[src/rtl/j1_uart_rx.sv]
// j1_uart_rx -- receive-side UART front end for the J1 core.
//
// Oversamples the asynchronous rx pin, deframes 8N1 characters (8E1 when
// J1_UART_RX_PARITY_EN is defined) and queues received bytes in a small
// circular FIFO that the core drains through its I/O read path.
//
// Build option:
//   J1_UART_RX_PARITY_EN  defined   -> 8E1 frames, even parity checked;
//                                      a parity mismatch raises frameErr.
//                         undefined -> 8N1 frames, no parity state.
//
// Ports:
//   boardClk   in   system clock, rising edge
//   resetN     in   asynchronous active-low reset
//   rx         in   asynchronous serial input, idles high
//   rdata      out  [7:0] byte at FIFO head (valid while rvalid)
//   rvalid     out  FIFO not empty
//   rready     in   pop request; pop when rvalid && rready
//   count      out  [DEPTH_LOG2:0] FIFO fill level
//   frameErr   out  sticky: bad stop bit (or bad parity)
//   overrun    out  sticky: byte dropped because FIFO was full
//   errClr     in   pulse clearing both sticky flags (a set event wins)
module j1_uart_rx #(
  parameter int CLKS_PER_BIT = 104,
  parameter int DEPTH_LOG2   = 3
) (
  input  logic                  boardClk,
  input  logic                  resetN,
  input  logic                  rx,
  output logic [7:0]            rdata,
  output logic                  rvalid,
  input  logic                  rready,
  output logic [DEPTH_LOG2:0]   count,
  output logic                  frameErr,
  output logic                  overrun,
  input  logic                  errClr
);

  localparam int TW    = (CLKS_PER_BIT > 1) ? $clog2(CLKS_PER_BIT) : 1;
  localparam int DEPTH = 1 << DEPTH_LOG2;

  // The timer counts down to zero; the sample happens on the zero cycle,
  // so a wait of N cycles loads N-1.
  localparam logic [TW-1:0]       BIT_LD  = TW'(CLKS_PER_BIT - 1);
  localparam logic [TW-1:0]       HALF_LD = TW'(CLKS_PER_BIT / 2 - 1);
  localparam logic [DEPTH_LOG2:0] FULL    = {1'b1, {DEPTH_LOG2{1'b0}}};

  typedef enum logic [2:0] {
    S_IDLE,
    S_START,
    S_DATA,
`ifdef J1_UART_RX_PARITY_EN
    S_PARITY,
`endif
    S_STOP,
    S_BREAK
  } state_t;

  logic                  sync1_q, sync1_d;
  logic                  rxs_q, rxs_d;
  state_t                state_q, state_d;
  logic [TW-1:0]         timer_q, timer_d;
  logic [2:0]            bit_cnt_q, bit_cnt_d;
  logic [7:0]            shift_q, shift_d;
  logic [7:0]            mem [DEPTH];
  logic [DEPTH_LOG2-1:0] wr_ptr_q, wr_ptr_d;
  logic [DEPTH_LOG2-1:0] rd_ptr_q, rd_ptr_d;
  logic [DEPTH_LOG2:0]   count_q, count_d;
  logic                  frame_err_q, frame_err_d;
  logic                  overrun_q, overrun_d;
`ifdef J1_UART_RX_PARITY_EN
  logic                  par_q, par_d;
`endif

  logic tick, push, frame_set, par_err;
  logic pop, full, wr_en, ovr_set;

  always_comb begin
    sync1_d   = rx;
    rxs_d     = sync1_q;
    state_d   = state_q;
    timer_d   = timer_q;
    bit_cnt_d = bit_cnt_q;
    shift_d   = shift_q;
    push      = 1'b0;
    frame_set = 1'b0;
    tick      = (timer_q == '0);
`ifdef J1_UART_RX_PARITY_EN
    par_d     = par_q;
    // Even parity: data plus parity bit must hold an even number of ones.
    par_err   = ^{shift_q, par_q};
`else
    par_err   = 1'b0;
`endif

    case (state_q)
      S_IDLE: begin
        if (!rxs_q) begin
          state_d = S_START;
          timer_d = HALF_LD;
        end
      end
      S_START: begin
        if (tick) begin
          timer_d   = BIT_LD;
          bit_cnt_d = '0;
          // Line back high at mid-start-bit means a glitch, not a start.
          state_d   = rxs_q ? S_IDLE : S_DATA;
        end else begin
          timer_d = timer_q - TW'(1);
        end
      end
      S_DATA: begin
        if (tick) begin
          timer_d   = BIT_LD;
          shift_d   = {rxs_q, shift_q[7:1]};
          bit_cnt_d = bit_cnt_q + 3'd1;
          if (bit_cnt_q == 3'd7) begin
`ifdef J1_UART_RX_PARITY_EN
            state_d = S_PARITY;
`else
            state_d = S_STOP;
`endif
          end
        end else begin
          timer_d = timer_q - TW'(1);
        end
      end
`ifdef J1_UART_RX_PARITY_EN
      S_PARITY: begin
        if (tick) begin
          timer_d = BIT_LD;
          par_d   = rxs_q;
          state_d = S_STOP;
        end else begin
          timer_d = timer_q - TW'(1);
        end
      end
`endif
      S_STOP: begin
        if (tick) begin
          timer_d = BIT_LD;
          if (rxs_q) begin
            // Leaving at mid-stop-bit lets a following start bit be caught.
            push      = !par_err;
            frame_set = par_err;
            state_d   = S_IDLE;
          end else begin
            frame_set = 1'b1;
            state_d   = S_BREAK;
          end
        end else begin
          timer_d = timer_q - TW'(1);
        end
      end
      S_BREAK: begin
        // Hold here until the line recovers so a long break flags once.
        if (rxs_q) begin
          state_d = S_IDLE;
          timer_d = BIT_LD;
        end
      end
      default: state_d = S_IDLE;
    endcase

    // FIFO bookkeeping. A pop frees a slot in the same cycle, so a push
    // into a full FIFO alongside a pop is accepted.
    pop      = (count_q != '0) && rready;
    full     = (count_q == FULL);
    wr_en    = push && (!full || pop);
    ovr_set  = push && full && !pop;
    wr_ptr_d = wr_en ? wr_ptr_q + 1'b1 : wr_ptr_q;
    rd_ptr_d = pop   ? rd_ptr_q + 1'b1 : rd_ptr_q;
    case ({wr_en, pop})
      2'b10:   count_d = count_q + 1'b1;
      2'b01:   count_d = count_q - 1'b1;
      default: count_d = count_q;
    endcase

    frame_err_d = frame_set | (frame_err_q & ~errClr);
    overrun_d   = ovr_set   | (overrun_q   & ~errClr);
  end

  always_ff @(posedge boardClk or negedge resetN) begin
    if (!resetN) begin
      sync1_q     <= 1'b1;
      rxs_q       <= 1'b1;
      state_q     <= S_IDLE;
      timer_q     <= '0;
      bit_cnt_q   <= '0;
      shift_q     <= '0;
      wr_ptr_q    <= '0;
      rd_ptr_q    <= '0;
      count_q     <= '0;
      frame_err_q <= 1'b0;
      overrun_q   <= 1'b0;
`ifdef J1_UART_RX_PARITY_EN
      par_q       <= 1'b0;
`endif
      for (int i = 0; i < DEPTH; i++) begin
        mem[i] <= 8'h00;
      end
    end else begin
      sync1_q     <= sync1_d;
      rxs_q       <= rxs_d;
      state_q     <= state_d;
      timer_q     <= timer_d;
      bit_cnt_q   <= bit_cnt_d;
      shift_q     <= shift_d;
      wr_ptr_q    <= wr_ptr_d;
      rd_ptr_q    <= rd_ptr_d;
      count_q     <= count_d;
      frame_err_q <= frame_err_d;
      overrun_q   <= overrun_d;
`ifdef J1_UART_RX_PARITY_EN
      par_q       <= par_d;
`endif
      if (wr_en) begin
        mem[wr_ptr_q] <= shift_q;
      end
    end
  end

  assign rdata    = mem[rd_ptr_q];
  assign rvalid   = (count_q != '0);
  assign count    = count_q;
  assign frameErr = frame_err_q;
  assign overrun  = overrun_q;

endmodule

[config.mk]
export PLATFORM = ihp-sg13g2
export DESIGN_NAME = j1_uart_rx
export DESIGN_NICKNAME = d
export VERILOG_FILES = /design/src/rtl/j1_uart_rx.sv
export SDC_FILE = /design/constraint.sdc
export NUM_CORES = 1
export LEC_CHECK = 0
export CORE_UTILIZATION = 45
export CTS_BUF_LIST = sg13g2_buf_4 sg13g2_buf_8
export DETAILED_ROUTE_END_ITERATION = 6
export DONT_BUFFER_PORTS = 1
export PLACE_DENSITY = 0.66
export SYNTH_ARGS = -nofsm -noshare
export SYNTH_HDL_FRONTEND = slang
export SYNTH_SLANG_ARGS = --single-unit
[constraint.sdc]
create_clock -name boardClk -period 1.3 [get_ports boardClk]
set_input_delay 0.26 -clock boardClk [delete_from_list [all_inputs] [get_ports boardClk]]
set_output_delay 0.26 -clock boardClk [all_outputs]
set_load 0.01 [all_outputs]
### Word-level counts from Yosys, hierarchy flattened

Index checks and enable logic that the tools add are counted.

| word-level totals | value |
|---|---|
| register bits | 99 |
| logic and storage cells | 97 |
| output and inout port bits | 15 |
| bits of input ports | 5 |

| cells by class | value |
|---|---|
| bitwise gates (word level) | 7 |
| add/sub/neg operators | 6 |
| eq/ne operators | 14 |
| $lt $le $gt $ge | 3 |
| multiplexer cells | 29 |
| reduce and logical (&&, ||, !) cells | 19 |

Operators by type and width:

| kind | count |
|---|---|
| 64-bit bitwise mux | 1 |
| 3-bit 2-to-1 mux | 9 |
| 8-bit binary-select mux with 3-bit select | 1 |
| 8-bit demux with 3-bit select | 1 |
| 8-bit 2-to-1 mux | 3 |
| 7-bit 2-to-1 mux | 3 |
| 7-bit case mux with 3 select lines | 1 |
| 3-bit case mux with 5 select lines | 1 |
| 2-bit != test, second input constant | 6 |
| 3-bit by 1-bit adder with 3-bit output, second input constant | 3 |
| 4-bit greater-or-equal comparator, second input constant | 2 |
| 3-bit inverter with 4-bit output | 2 |
| 4-bit case mux with 2 select lines | 1 |
| 7-bit logical NOT | 1 |
| 7-bit by 1-bit subtractor with 7-bit output, second input constant | 1 |
| 3-bit by 2-bit == test with 1-bit output, second input constant | 2 |
| 3-bit == test, second input constant | 2 |
| 1-bit 2-to-1 mux | 6 |
| 3-bit case mux with 2 select lines | 1 |
| 3-bit AND reduction | 2 |
| 6-bit AND reduction | 1 |
| 1-bit logical AND | 5 |
| 4-bit by 1-bit adder with 4-bit output, second input constant | 1 |
| 4-bit == test, second input constant | 1 |
| other kinds (17) | 21 |

### Longest topological paths before layout

Gate-level depths: netlist of the first run.

| logic depth | value |
|---|---|
| word-level depth | 6 |
| gate-level depth with buffers | 8 |

### Worst setup path before layout of the first run

OpenSTA, ideal clock, no wires.

| timing | value |
|---|---|
| kind | register to register |
| from | reg timer_q[0] |
| to | reg mem[23] in the netlist's numbering |
| buffers on the path | 4 |
| setup time | 122 ps |
| cell stages (with the launch flop) | 9 |
| arrival | 1291 ps |
| required time | 1178 ps |
| period minus slack after synthesis | 1413 ps |
| setup slack | -113 ps |
| cell sequence | dfrbpq_1 buf_8 or4_1 buf_4 or4_1 buf_2 nor4_1 buf_2 mux2_1 |

| on the way | value |
|---|---|
| longest elaborated chain between the ends | 4 |

RTL lines:

| item | line | text |
|---|---|---|
| from (decl) | 62 | `logic [TW-1:0] timer_q, timer_d;` |
| from (signal assigned) | 207 | `timer_q <= timer_d;` |
| 7-bit logical NOT | 87 | `tick = (timer_q == '0);` |
| 1-bit 2-to-1 mux | 141 | `if (tick) begin` |
| 1-bit 2-to-1 mux | 96 | `case (state_q)` |
| 1-bit logical AND | 170 | `wr_en = push && (!full \|\| pop);` |
| to (signal, indexed assignment) | 219 | `mem[wr_ptr_q] <= shift_q;` |
| to (decl) | 65 | `logic [7:0] mem [DEPTH];` |

No other way between the ends.
A chain may end at the register's enable or synchronous reset.

### Worst setup path after layout of the first run

| timing | value |
|---|---|
| from | reg timer_q[3] |
| to | reg mem[39] in the netlist's numbering |

The elaborated chain is that of the path after synthesis.

==> flow_summary.rst, run 1 <==
.. list-table::
   :header-rows: 1

   * - Metric
     - Value
   * - Classification of the worst-slack hold path
     - in -> reg
   * - Clock Tree Root
     - sg13g2_buf_8
   * - Kind of start point of the critical path
     - flip-flop
   * - Synthesis-to-finish area growth
     - 9.49%
   * - Starting density of the core
     - 0.463
   * - Syn Area/Cell
     - around 23 um^2
   * - Minimum setup slack in the final design
     - -0.000556 ns
   * - Inserted Clock Buffers
     - 17
   * - Violations in the final reports
     - fanout limit, setup timing
   * - Critical Path End Type
     - flip-flop
   * - Core Util, Final
     - 0.507
   * - Power density over the cells
     - 836 nW/um^2
   * - Number of nets in the synthesized netlist
     - a little under 400
   * - Detailed-route via count
     - between 3000 and 4000
   * - Share of the clock period used by the worst path
     - 1.00
   * - Antenna Violating Nets Remaining
     - 0
   * - Die width
     - 174 um
   * - Total number of yosys warnings
     - 1
   * - Max-cap violation count
     - 0
   * - Remaining max-slew budget at the tightest pin
     - 0.901
   * - Fin. Hold Viols
     - 0
   * - Core footprint
     - 18900 um^2
   * - CTS hold repair buffers
     - 0
   * - Critical path arrival
     - about 1.4 ns
   * - Deepest clock path buffer count
     - 2
   * - DRC violation count after routing
     - 0
   * - Filler cells
     - 989
   * - Leakage power
     - around 640 nW
   * - Hpwl dp
     - around 9.4 mm
   * - Minimum clock period after layout
     - 1.30 ns
   * - Final setup vio count
     - 2
   * - Final Slew Violations
     - 0
   * - Drt first-iter violations
     - ~180
   * - Largest net degree at the start of global routing
     - 100
   * - Post-Syn Instances
     - around 380
   * - Chip height
     - roughly 170 um
   * - Leading cell type in the layout, fill and taps excluded
     - sg13g2_dfrbpq_1
   * - Clock Skew
     - 0.00404 ns
   * - Required time at the endpoint of the critical path
     - between 1 and 1.5 ns
   * - Net total in the final layout
     - roughly 440
   * - Power Total
     - 8.00 mW
   * - Actual transition at the worst max-transition pin
     - ~0.25 ns
   * - Overall Global Routing Usage
     - 0.0618
   * - CTS H-Tree Depth
     - 4
   * - Sum of overflow across all layers after global routing
     - 0
   * - Commonest cells after routing, fill and taps aside
     - sg13g2_dfrbpq_1, sg13g2_mux2_1, sg13g2_buf_1
   * - Count of input and output buffers
     - 0
   * - Post-synthesis sequential element count
     - 99
   * - Wire length of the first global-routing pass
     - approximately 22 mm
   * - Outcome
     - complete, but fails checks
   * - Clock slew at reported path FFs
     - 0.03 ns
   * - Maximum clock frequency
     - approximately 0.77 GHz
   * - RSZ-0062 raised after global routing
     - true
   * - Layout Cells excl Fill
     - 441
   * - CTS tree
     - done
   * - Detail-routed net length per standard cell
     - ~30 um
   * - Post-Route Hold Slack
     - between 0.08 and 0.09 ns
   * - Number of iterations in the first detailed-routing pass
     - 4
   * - Final weighted congestion in routability-driven placement
     - roughly 0.47
   * - Primary FF master, synth
     - sg13g2_dfrbpq_1
   * - Netlist Area Pre-Place
     - 8740 um^2
   * - Proportion of synthesized chip area in sequential cells
     - 0.555
   * - Critical path start-end classification
     - reg -> reg
   * - Number of global-route vias before repair
     - between 3000 and 4000
   * - Number of I/O pins
     - 20
   * - Antenna fix cells
     - 0
   * - Max-fanout violation count
     - 1
   * - Tap cell count
     - 0
   * - Vias per cell
     - about 7
   * - Worst vdd ir
     - about 10 mV
   * - Unique masters post-synth
     - 31
   * - Final setup TNS
     - -0.000710 ns
   * - Latest clock arrival within the worst-skew pair
     - about 0.23 ns
   * - CTS sink count
     - 99
   * - Initial antenna violation count
     - 0
   * - Instance count after placement with tap cells included
     - about 410
   * - FP Rows
     - 36
   * - Share of cells above drive strength 1
     - 0.125
   * - Maximum fanout count along the critical path
     - 5
   * - Die ar.
     - roughly 30000 um^2
   * - Total length of routed wires
     - 13.6 mm
## cells in the mapped netlist (2+ instances only)
library cell / instances / area share
sg13g2_nand2_1: 11 / 0.0091
sg13g2_buf_2: 6 / 0.0062
sg13g2_or3_1: 4 / 0.0058
sg13g2_nor3_1: 7 / 0.0073
sg13g2_inv_1: 14 / 0.0087
sg13g2_buf_1: 24 / 0.020
sg13g2_buf_4: 5 / 0.0083
sg13g2_dfrbpq_1: 99 / 0.55
sg13g2_or4_1: 2 / 0.0033
sg13g2_a221oi_1: 6 / 0.010
sg13g2_o21ai_1: 22 / 0.023
sg13g2_nor2_1: 16 / 0.013
sg13g2_and2_1: 2 / 0.0021
sg13g2_and4_1: 2 / 0.0033
sg13g2_mux4_1: 16 / 0.070
sg13g2_nand3_1: 4 / 0.0042
sg13g2_a21o_1: 6 / 0.0087
sg13g2_a21oi_1: 10 / 0.010
sg13g2_xnor2_1: 8 / 0.013
sg13g2_nor2b_1: 4 / 0.0042
sg13g2_buf_8: 2 / 0.0054
sg13g2_nand3b_1: 2 / 0.0029
sg13g2_a22oi_1: 3 / 0.0037
sg13g2_nand2b_1: 6 / 0.0062
sg13g2_nand4_1: 5 / 0.0062
sg13g2_mux2_1: 83 / 0.17
sg13g2_or2_1: 3 / 0.0031
sg13g2_nor4_1: 7 / 0.0087
## kinds of logic after synthesis
family / after synthesis / synth area share
buf+inv: 51 / 0.0486
mux: 99 / 0.242
compound gates: 47 / 0.0556
simple gates: 78 / 0.0855
xor+xnor: 8 / 0.0133
flops: 99 / 0.555
## power breakdown
| group | switching (mW) | internal, mW | total, mW |
|---|---|---|---|
| clock | 0.772 | 0.984 | 1.76 |
| combinational | 0.675 | 1.00 | 1.68 |
| sequential | 0.141 | 4.43 | 4.57 |
## sequential cells by signal, indices dropped and copies added (netlist names), 3 cells and up
name,flops
state_q,3
count,4
timer_q,7
mem,64
shift_q,8
rd_ptr_q,3
wr_ptr_q,3
bit_cnt_q,3
## repair_timing
item,4_1_cts,5_1_grt
resized for setup,2,17
endpoints found under the setup margin,30,88
cloned,0,0
setup buffers,1,3
pin swaps,1,4
## worst max-delay path, cell delays in order, from the launching register on
cell and delay [ns]:
sg13g2_dfrbpq_1 0.18, sg13g2_or4_1 0.22, sg13g2_or4_1 0.23, sg13g2_nor4_1 0.20, sg13g2_buf_2 0.18, sg13g2_mux2_1 0.18
## final cells by class
type | instances | area [um^2] | area share
clock buffers | 17 | 401 | 0.0419
clock inverters | 13 | 70.8 | 0.00739
inverters | 14 | 76.2 | 0.00796
multi-input cells | 232 | 3510 | 0.367
flip-flops and latches | 99 | 4850 | 0.507
repair buffers | 66 | 655 | 0.0684
## through the flow
stage	setup slack (ns)	area, um^2
CTS	-0.0237	9460
floorplan	-0.0431	8770
finish	-0.000556	9570
detailed placement	-0.0306	8970
global route	-0.0839	9570
global placement	-0.0222	8970
## metal layers
metal / global-route usage / wire length [um] / vias to the layer above / part of all wire
Metal5: 0 / 0 / - / 0
Metal4: 0 / 116 / 0 / 0.0085
Metal3: 0.0938 / 5870 / 26 / 0.43
Metal2: 0.161 / 7600 / 1412 / 0.56
Metal1: - / - / 1575 / -
## final timing paths
path | from | end | slack [ns] | depth (start not counted)
worst max-delay path | timer_q[3] | mem[39] | -0.0006 | 5
worst min-delay path | rx | rxs_d | 0.08 | 1
worst max register to register | timer_q[3] | mem[39] | -0.0006 | 5
worst min register to register | rxs_d | rxs_q | 0.20 | 0
max in group asynchronous | resetN | mem[12] | 1.07 | 0
min in group asynchronous | resetN | rxs_d | 0.14 | 0
No activity file was read; power rests on OpenSTA's default activity.
==> inputs of run 2 (changes only) <==
--- a/config.mk
+++ b/config.mk
@@ -5,11 +5,13 @@
 export SDC_FILE = /design/constraint.sdc
 export NUM_CORES = 1
 export LEC_CHECK = 0
+export ABC_AREA = 1
 export CORE_UTILIZATION = 45
 export CTS_BUF_LIST = sg13g2_buf_4 sg13g2_buf_8
 export DETAILED_ROUTE_END_ITERATION = 6
 export DONT_BUFFER_PORTS = 1
 export PLACE_DENSITY = 0.66
+export SKIP_LAST_GASP = 1
 export SYNTH_ARGS = -nofsm -noshare
 export SYNTH_HDL_FRONTEND = slang
 export SYNTH_SLANG_ARGS = --single-unit
==> flow_summary.rst, run 2 <==
.. list-table::
   :header-rows: 1

   * - Metric
     - Value
   * - Top Registers
     - mem: 64 flops, shift_q: 8 flops, timer_q: 7 flops
   * - Filler cells
     - between 900 and 1000
   * - Flip-flop count of the largest register after layout
     - 64
   * - Leading cell type in the layout, fill and taps excluded
     - sg13g2_o21ai_1
   * - Wire length of the first global-routing pass
     - around 23 mm
   * - Fin. Hold Viols
     - 0
   * - Minimum clock period after layout
     - approximately 1.4 ns
   * - Clock Tree Root
     - sg13g2_buf_4
   * - Library cell with the highest instance count after synthesis
     - sg13g2_dfrbpq_1
   * - GR peak layer
     - Metal2
   * - Final setup TNS
     - -5.96 ns
   * - Critical Path End Type
     - flip-flop
   * - GR Metal3 Demand/Resource
     - 0.104
   * - FP Rows
     - 35
   * - Classification of the worst-slack hold path
     - in -> async
   * - Antenna Violating Nets Remaining
     - 0
   * - Actual transition at the worst max-transition pin
     - approximately 0.27 ns
   * - Drt first-iter violations
     - 234
   * - Final setup vio count
     - 75
   * - CTS tree
     - done
   * - Max-fanout violation count
     - 1
   * - Proportion of synthesized chip area in sequential cells
     - 0.581
   * - Core footprint
     - between 15000 and 20000 um^2
   * - Number of iterations in the first detailed-routing pass
     - 4
   * - Total area of multi-input combinational cells
     - roughly 3000 um^2
   * - Max-cap violation count
     - 0
   * - Minimum setup slack in the final design
     - -0.132 ns
   * - Post-synthesis sequential element count
     - between 90 and 100
   * - Initial antenna violation count
     - 0
   * - Final weighted congestion in routability-driven placement
     - around 0.45
   * - Chip height
     - between 150 and 200 um
   * - Violations in the final reports
     - fanout limit, setup timing
   * - Netlist Area Pre-Place
     - 8350 um^2
   * - Number of global-route vias before repair
     - 3654
   * - Final Slew Violations
     - 0
   * - Net total in the final layout
     - about 600
   * - Commonest cells after routing, fill and taps aside
     - sg13g2_o21ai_1, sg13g2_dfrbpq_1, sg13g2_nand2_1
   * - Detailed-route via count
     - 3768
   * - Post-Place Worst Slack
     - -0.127 ns
   * - Biggest area contributors in the synthesized netlist
     - sg13g2_dfrbpq_1, sg13g2_o21ai_1, sg13g2_nand2_1
   * - Instance count after placement with tap cells included
     - 543
   * - Latest clock arrival within the worst-skew pair
     - roughly 0.34 ns
   * - Power density over the cells
     - between 800 and 900 nW/um^2
   * - Clock Skew
     - around 0.0066 ns
   * - Layout Cells excl Fill
     - 609
   * - RSZ-0062 raised after global routing
     - true
   * - R2R Path Start
     - timer_q[0]
   * - Largest net degree at the start of global routing
     - 100
   * - Top-area cell type share of the netlist area
     - 0.581
   * - Cell accounting for the most synthesized area
     - sg13g2_dfrbpq_1
   * - Total number of yosys warnings
     - 1
   * - Count of input and output buffers
     - 0
   * - Hpwl dp
     - 9.70 mm
   * - Die ar.
     - around 29000 um^2
   * - Unique masters post-synth
     - 28
   * - Number of nets in the synthesized netlist
     - just under 500
   * - Primary FF master, synth
     - sg13g2_dfrbpq_1
   * - Number of I/O pins
     - 20
   * - CTS sink count
     - 99
   * - DRC violation count after routing
     - 0
   * - Total length of routed wires
     - roughly 15 mm
   * - Remaining max-slew budget at the tightest pin
     - 0.892
   * - Post-Syn Instances
     - 491
   * - Overall Global Routing Usage
     - 0.0689
   * - Required time at the endpoint of the critical path
     - 1.50 ns
   * - Critical path origin
     - timer_q[0]
   * - Deepest clock path buffer count
     - 2
   * - Register bank with the most flops
     - mem
   * - Antenna fix cells
     - 0
   * - Synthesis-to-finish area growth
     - 20.6%
   * - Metal4 track demand over resource in global routing
     - 0
   * - Share of cells above drive strength 1
     - 0.189
   * - Critical path start-end classification
     - reg -> reg
   * - R2r worst-path depth
     - 11
   * - Die width
     - 171 um
   * - Maximum fanout count along the critical path
     - 4
   * - Metal2 layer usage reported by global route
     - 0.180
   * - Maximum clock frequency
     - about 0.7 GHz
   * - Tap cell count
     - 0
   * - Worst vdd ir
     - approximately 12 mV
   * - Starting density of the core
     - 0.465
   * - Synth cell count leaders
     - sg13g2_dfrbpq_1, sg13g2_nand2_1, sg13g2_o21ai_1
   * - Share of the clock period used by the worst path
     - 1.10
   * - Sum of overflow across all layers after global routing
     - 0
   * - Kind of start point of the critical path
     - flip-flop
   * - Vias per cell
     - approximately 6.2
   * - Inserted Clock Buffers
     - 17
   * - Leakage power
     - roughly 560 nW
   * - Detail-routed net length per standard cell
     - between 20 and 25 um
   * - Critical path arrival
     - between 1.5 and 2 ns
   * - Clock slew at reported path FFs
     - about 0.04 ns
   * - Sequential standard cell area
     - slightly below 5000 um^2
   * - Syn Area/Cell
     - around 17 um^2
   * - CTS H-Tree Depth
     - 4
   * - Outcome
     - complete, but fails checks
-- run 2: changes by cell type after synthesis, sizes merged, moves of 5 or more --
| cell | previous run | this run |
|---|---|---|
| nand2 | 11 | 97 |
| mux2 | 83 | 7 |
| o21ai | 22 | 96 |
| inv | 14 | 49 |
| mux4 | 16 | 0 |
| a21oi | 10 | 24 |
| nand3 | 4 | 18 |
| a22oi | 3 | 15 |
| buf | 37 | 26 |
| a21o | 6 | 0 |
| nand4 | 5 | 0 |
| nor3 | 8 | 3 |
| nor4 | 8 | 3 |
-- run 2: repair_timing --
item / CTS / global route
setup endpoints to repair: 72 / 88
resized for setup: 51 / 53
setup buffers: 26 / 15
pin swaps: 14 / 14
hold endpoints to repair: 1 / 0
hold buffers: 1 / 0
-- run 2: final timing paths --
kind / endpoint / slack [ns]
min reg2reg: rxs_q / 0.20
min: shift_q[5] / 0.04
max: mem[60] / -0.13
max in group asynchronous: mem[62] / 1.17
max reg2reg: mem[60] / -0.13
min in group boardClk: frameErr / 0.05
-- run 2: critical path, cell delays in order (launching register included) --
cell and delay, ns:
sg13g2_dfrbpq_2 0.19, sg13g2_nor2_2 0.06, sg13g2_nand3_1 0.12, sg13g2_nor3_2 0.10, sg13g2_nand3_1 0.13, sg13g2_nor2b_2 0.08, sg13g2_inv_2 0.05, sg13g2_nor2_2 0.08
sg13g2_nand3_1 0.16, sg13g2_buf_4 0.15, sg13g2_buf_8 0.08, sg13g2_o21ai_1 0.09
-- run 2: metal layers --
layer	part of all wire	up-vias	wire length, um
Metal3	0.42	91	6060
Metal5	0	-	0
Metal1	-	1955	-
Metal2	0.55	1722	8030
Metal4	0.028	0	412
-- run 2: final cells by class --
type                       count  share of cell area
sequential                    99               0.483
multi-input combinational    317               0.299
timing repair buffer         112               0.144
clock buffer                  17              0.0389
inverter                      49              0.0276
clock inverter                15             0.00811
-- run 2: logic make-up (layout without fill, tap and decap cells) --
kind of cell / count (synthesis) / after routing / share of synthesized area
AOI/OAI and AO/OA: 144 / 144 / 0.166
xor gates and xnor gates: 9 / 9 / 0.0156
buffers and inverters: 75 / 193 / 0.0730
DFF: 99 / 99 / 0.581
muxes: 7 / 7 / 0.0152
and+or+nand+nor: 157 / 157 / 0.150
-- run 2: metrics by stage --
stage | cell area (um^2) | util | hold slack [ns] | power, mW
after floorplan | 8390 | - | 0.184 | 5.66
after global placement | 8720 | 0.485 | 0.186 | 6.12
after detailed placement | 8720 | 0.485 | 0.186 | 6.16
after CTS | 9720 | 0.541 | 0.0375 | 8.21
after global routing | 10100 | 0.560 | 0.0281 | 8.70
final | 10100 | 0.560 | 0.0418 | 8.31
-- run 2: where the power goes --
group	internal, mW	total (mW)	switching [mW]
sequential	4.48	4.62	0.139
clock	0.964	1.74	0.780
combinational	0.875	1.95	1.08
total	6.32	8.31	1.99
==> inputs of run 3 (changes only) <==
--- a/config.mk
+++ b/config.mk
@@ -6,6 +6,7 @@
 export NUM_CORES = 1
 export LEC_CHECK = 0
 export ABC_AREA = 1
+export CORE_MARGIN = 24
 export CORE_UTILIZATION = 45
 export CTS_BUF_LIST = sg13g2_buf_4 sg13g2_buf_8
 export DETAILED_ROUTE_END_ITERATION = 6
==> flow_summary.rst, run 3 (synthesis gave the netlist of run 2 again) <==
.. list-table::
   :header-rows: 1

   * - Metric
     - Value
   * - Worst vdd ir
     - between 5 and 6 mV
   * - Critical path start-end classification
     - reg -> reg
   * - Largest net degree at the start of global routing
     - 100
   * - Antenna fix cells
     - 0
   * - Overall Global Routing Usage
     - 0.0612
   * - FP Rows
     - 35
   * - End point of the critical path
     - mem[14]
   * - Classification of the worst-slack hold path
     - in -> async
   * - Total length of routed wires
     - 14.9 mm
   * - Library cell contributing the largest single delay on the critical path
     - sg13g2_dfrbpq_1
   * - Kind of start point of the critical path
     - flip-flop
   * - DRC violation count after routing
     - 0
   * - Maximum clock frequency
     - a little under 0.7 GHz
   * - Critical Path End Type
     - flip-flop
   * - Final weighted congestion in routability-driven placement
     - 0.469
   * - Synthesis-to-finish area growth
     - 17.3%
   * - Violations in the final reports
     - fanout limit, setup timing
   * - Actual transition at the worst max-transition pin
     - around 0.25 ns
   * - Register bank with the most flops
     - mem
   * - Count of input and output buffers
     - 0
   * - Drt first-iter violations
     - 224
   * - Reg2Reg Setup Slack
     - -0.15 ns
   * - Critical path arrival
     - approximately 1.7 ns
   * - Wire length of the first global-routing pass
     - 23.9 mm
   * - Fin. Hold Viols
     - 0
   * - CTS H-Tree Depth
     - 4
   * - Crit. path cell count
     - 12
   * - Minimum clock period after layout
     - between 1 and 1.5 ns
   * - Remaining max-slew budget at the tightest pin
     - 0.900
   * - Reg2Reg Capture Point
     - mem[14]
   * - Number of buffers and inverters on the critical path
     - 4
   * - Detail-routed net length per standard cell
     - ~24 um
   * - Post-Route Hold Slack
     - roughly 0.034 ns
   * - CTS tree
     - done
   * - Die ar.
     - 33900 um^2
   * - Outcome
     - complete, but fails checks
   * - CTS sink count
     - 99
   * - Die width
     - 184 um
   * - Vias per cell
     - 6.20
   * - Max-fanout violation count
     - 1
   * - Final Slew Violations
     - 0
   * - Power density over the cells
     - 845 nW/um^2
   * - Hpwl dp
     - approximately 9.9 mm
   * - Slowest Stage Delay on Critical Path
     - approximately 0.18 ns
   * - Post-Place Worst Slack
     - -0.140 ns
   * - Max-cap violation count
     - 0
   * - Share of cells above drive strength 1
     - 0.161
   * - Ordered cell list for the critical path
     - nor2_2, nand3_1, nor3_2, nand3_1, nor2b_2, inv_2, nor2_2, buf_2, nand3_1, buf_4, buf_8, o21ai_1
   * - Required time at the endpoint of the critical path
     - 1.51 ns
   * - Tap cell count
     - 0
   * - Leading cell type in the layout, fill and taps excluded
     - sg13g2_o21ai_1
   * - Commonest cells after routing, fill and taps aside
     - sg13g2_o21ai_1, sg13g2_dfrbpq_1, sg13g2_nand2_1
   * - Number of global-route vias before repair
     - about 3800
   * - Top Registers
     - mem: 64 flops, shift_q: 8 flops, timer_q: 7 flops
   * - Core footprint
     - roughly 18000 um^2
   * - Final setup TNS
     - -6.85 ns
   * - Sum of overflow across all layers after global routing
     - 0
   * - Most frequent cell on the critical path
     - sg13g2_nand3_1
   * - Leakage power
     - approximately 570 nW
   * - Clock Tree Root
     - sg13g2_buf_4
   * - Maximum fanout count along the critical path
     - 8
   * - Inserted Clock Buffers
     - 17
   * - Clock Skew
     - around 0.0095 ns
   * - Share of the clock period used by the worst path
     - 1.11
   * - Critical path origin
     - timer_q[0]
   * - Number of I/O pins
     - 20
   * - Initial antenna violation count
     - 0
   * - Final setup vio count
     - 76
   * - Top Family by Delay on Critical Path
     - simple AND/OR/NAND/NOR gates
   * - Deepest clock path buffer count
     - 2
   * - Starting density of the core
     - 0.465
   * - Chip height
     - approximately 180 um
   * - Flip-flop count of the largest register after layout
     - 64
   * - Latest clock arrival within the worst-skew pair
     - between 0.3 and 0.4 ns
   * - R2r worst-path depth
     - 12
   * - Number of iterations in the first detailed-routing pass
     - 4
   * - Net total in the final layout
     - 602
   * - R2R Path Start
     - timer_q[0]
   * - Antenna Violating Nets Remaining
     - 0
   * - RSZ-0062 raised after global routing
     - true
   * - Detailed-route via count
     - roughly 3800
   * - Clock slew at reported path FFs
     - ~0.040 ns
   * - Minimum setup slack in the final design
     - -0.147 ns
## run 3: per-layer routing
layer   global-route usage  routed length, um
Metal2               0.159               8060
Metal3              0.0925               6210
Metal4            0.000532                599
Metal5                   0                  4
## run 3: where the power goes
group | internal, mW | switching (mW)
combinational | 0.803 | 1.10
clock | 0.965 | 0.777
sequential | 4.47 | 0.151
## run 3: how the worst min path moves through the flow
| stage | endpoint | slack, ns | cells past startpoint |
|---|---|---|---|
| floorplan | rxs_q | 0.18 | 0 |
| global placement | rxs_q | 0.19 | 0 |
| detailed placement | rxs_q | 0.18 | 0 |
| CTS | frameErr | 0.05 | 2 |
| global route | overrun | 0.05 | 2 |
| finish | mem[62] | 0.03 | 0 |
## run 3: area by class of cell
type	count	area [um^2]
Fill cell	974	8180
Sequential cell	99	4860
Multi-Input combinational cell	317	3010
Timing Repair Buffer	113	1180
Clock buffer	17	392
Inverter	49	276
Clock inverter	15	81.6
## run 3: repair_timing
item,in CTS,in global routing
gates resized for setup,42,27
pin swaps,18,18
hold endpoints to repair,1,0
setup buffers,43,7
endpoints found under the setup margin,89,93
hold buffers,1,0
## run 3: per-stage QoR
step                      cells  total power, mW  instance area [um^2]  utilization
after floorplan             491             5.66                  8390            -
after CTS                   614             8.29                  9730        0.541
after global placement      545             6.16                  8760        0.488
after detailed placement    545             6.22                  8760        0.488
after global routing        610             8.64                  9790        0.545
final                       610             8.27                  9790        0.545
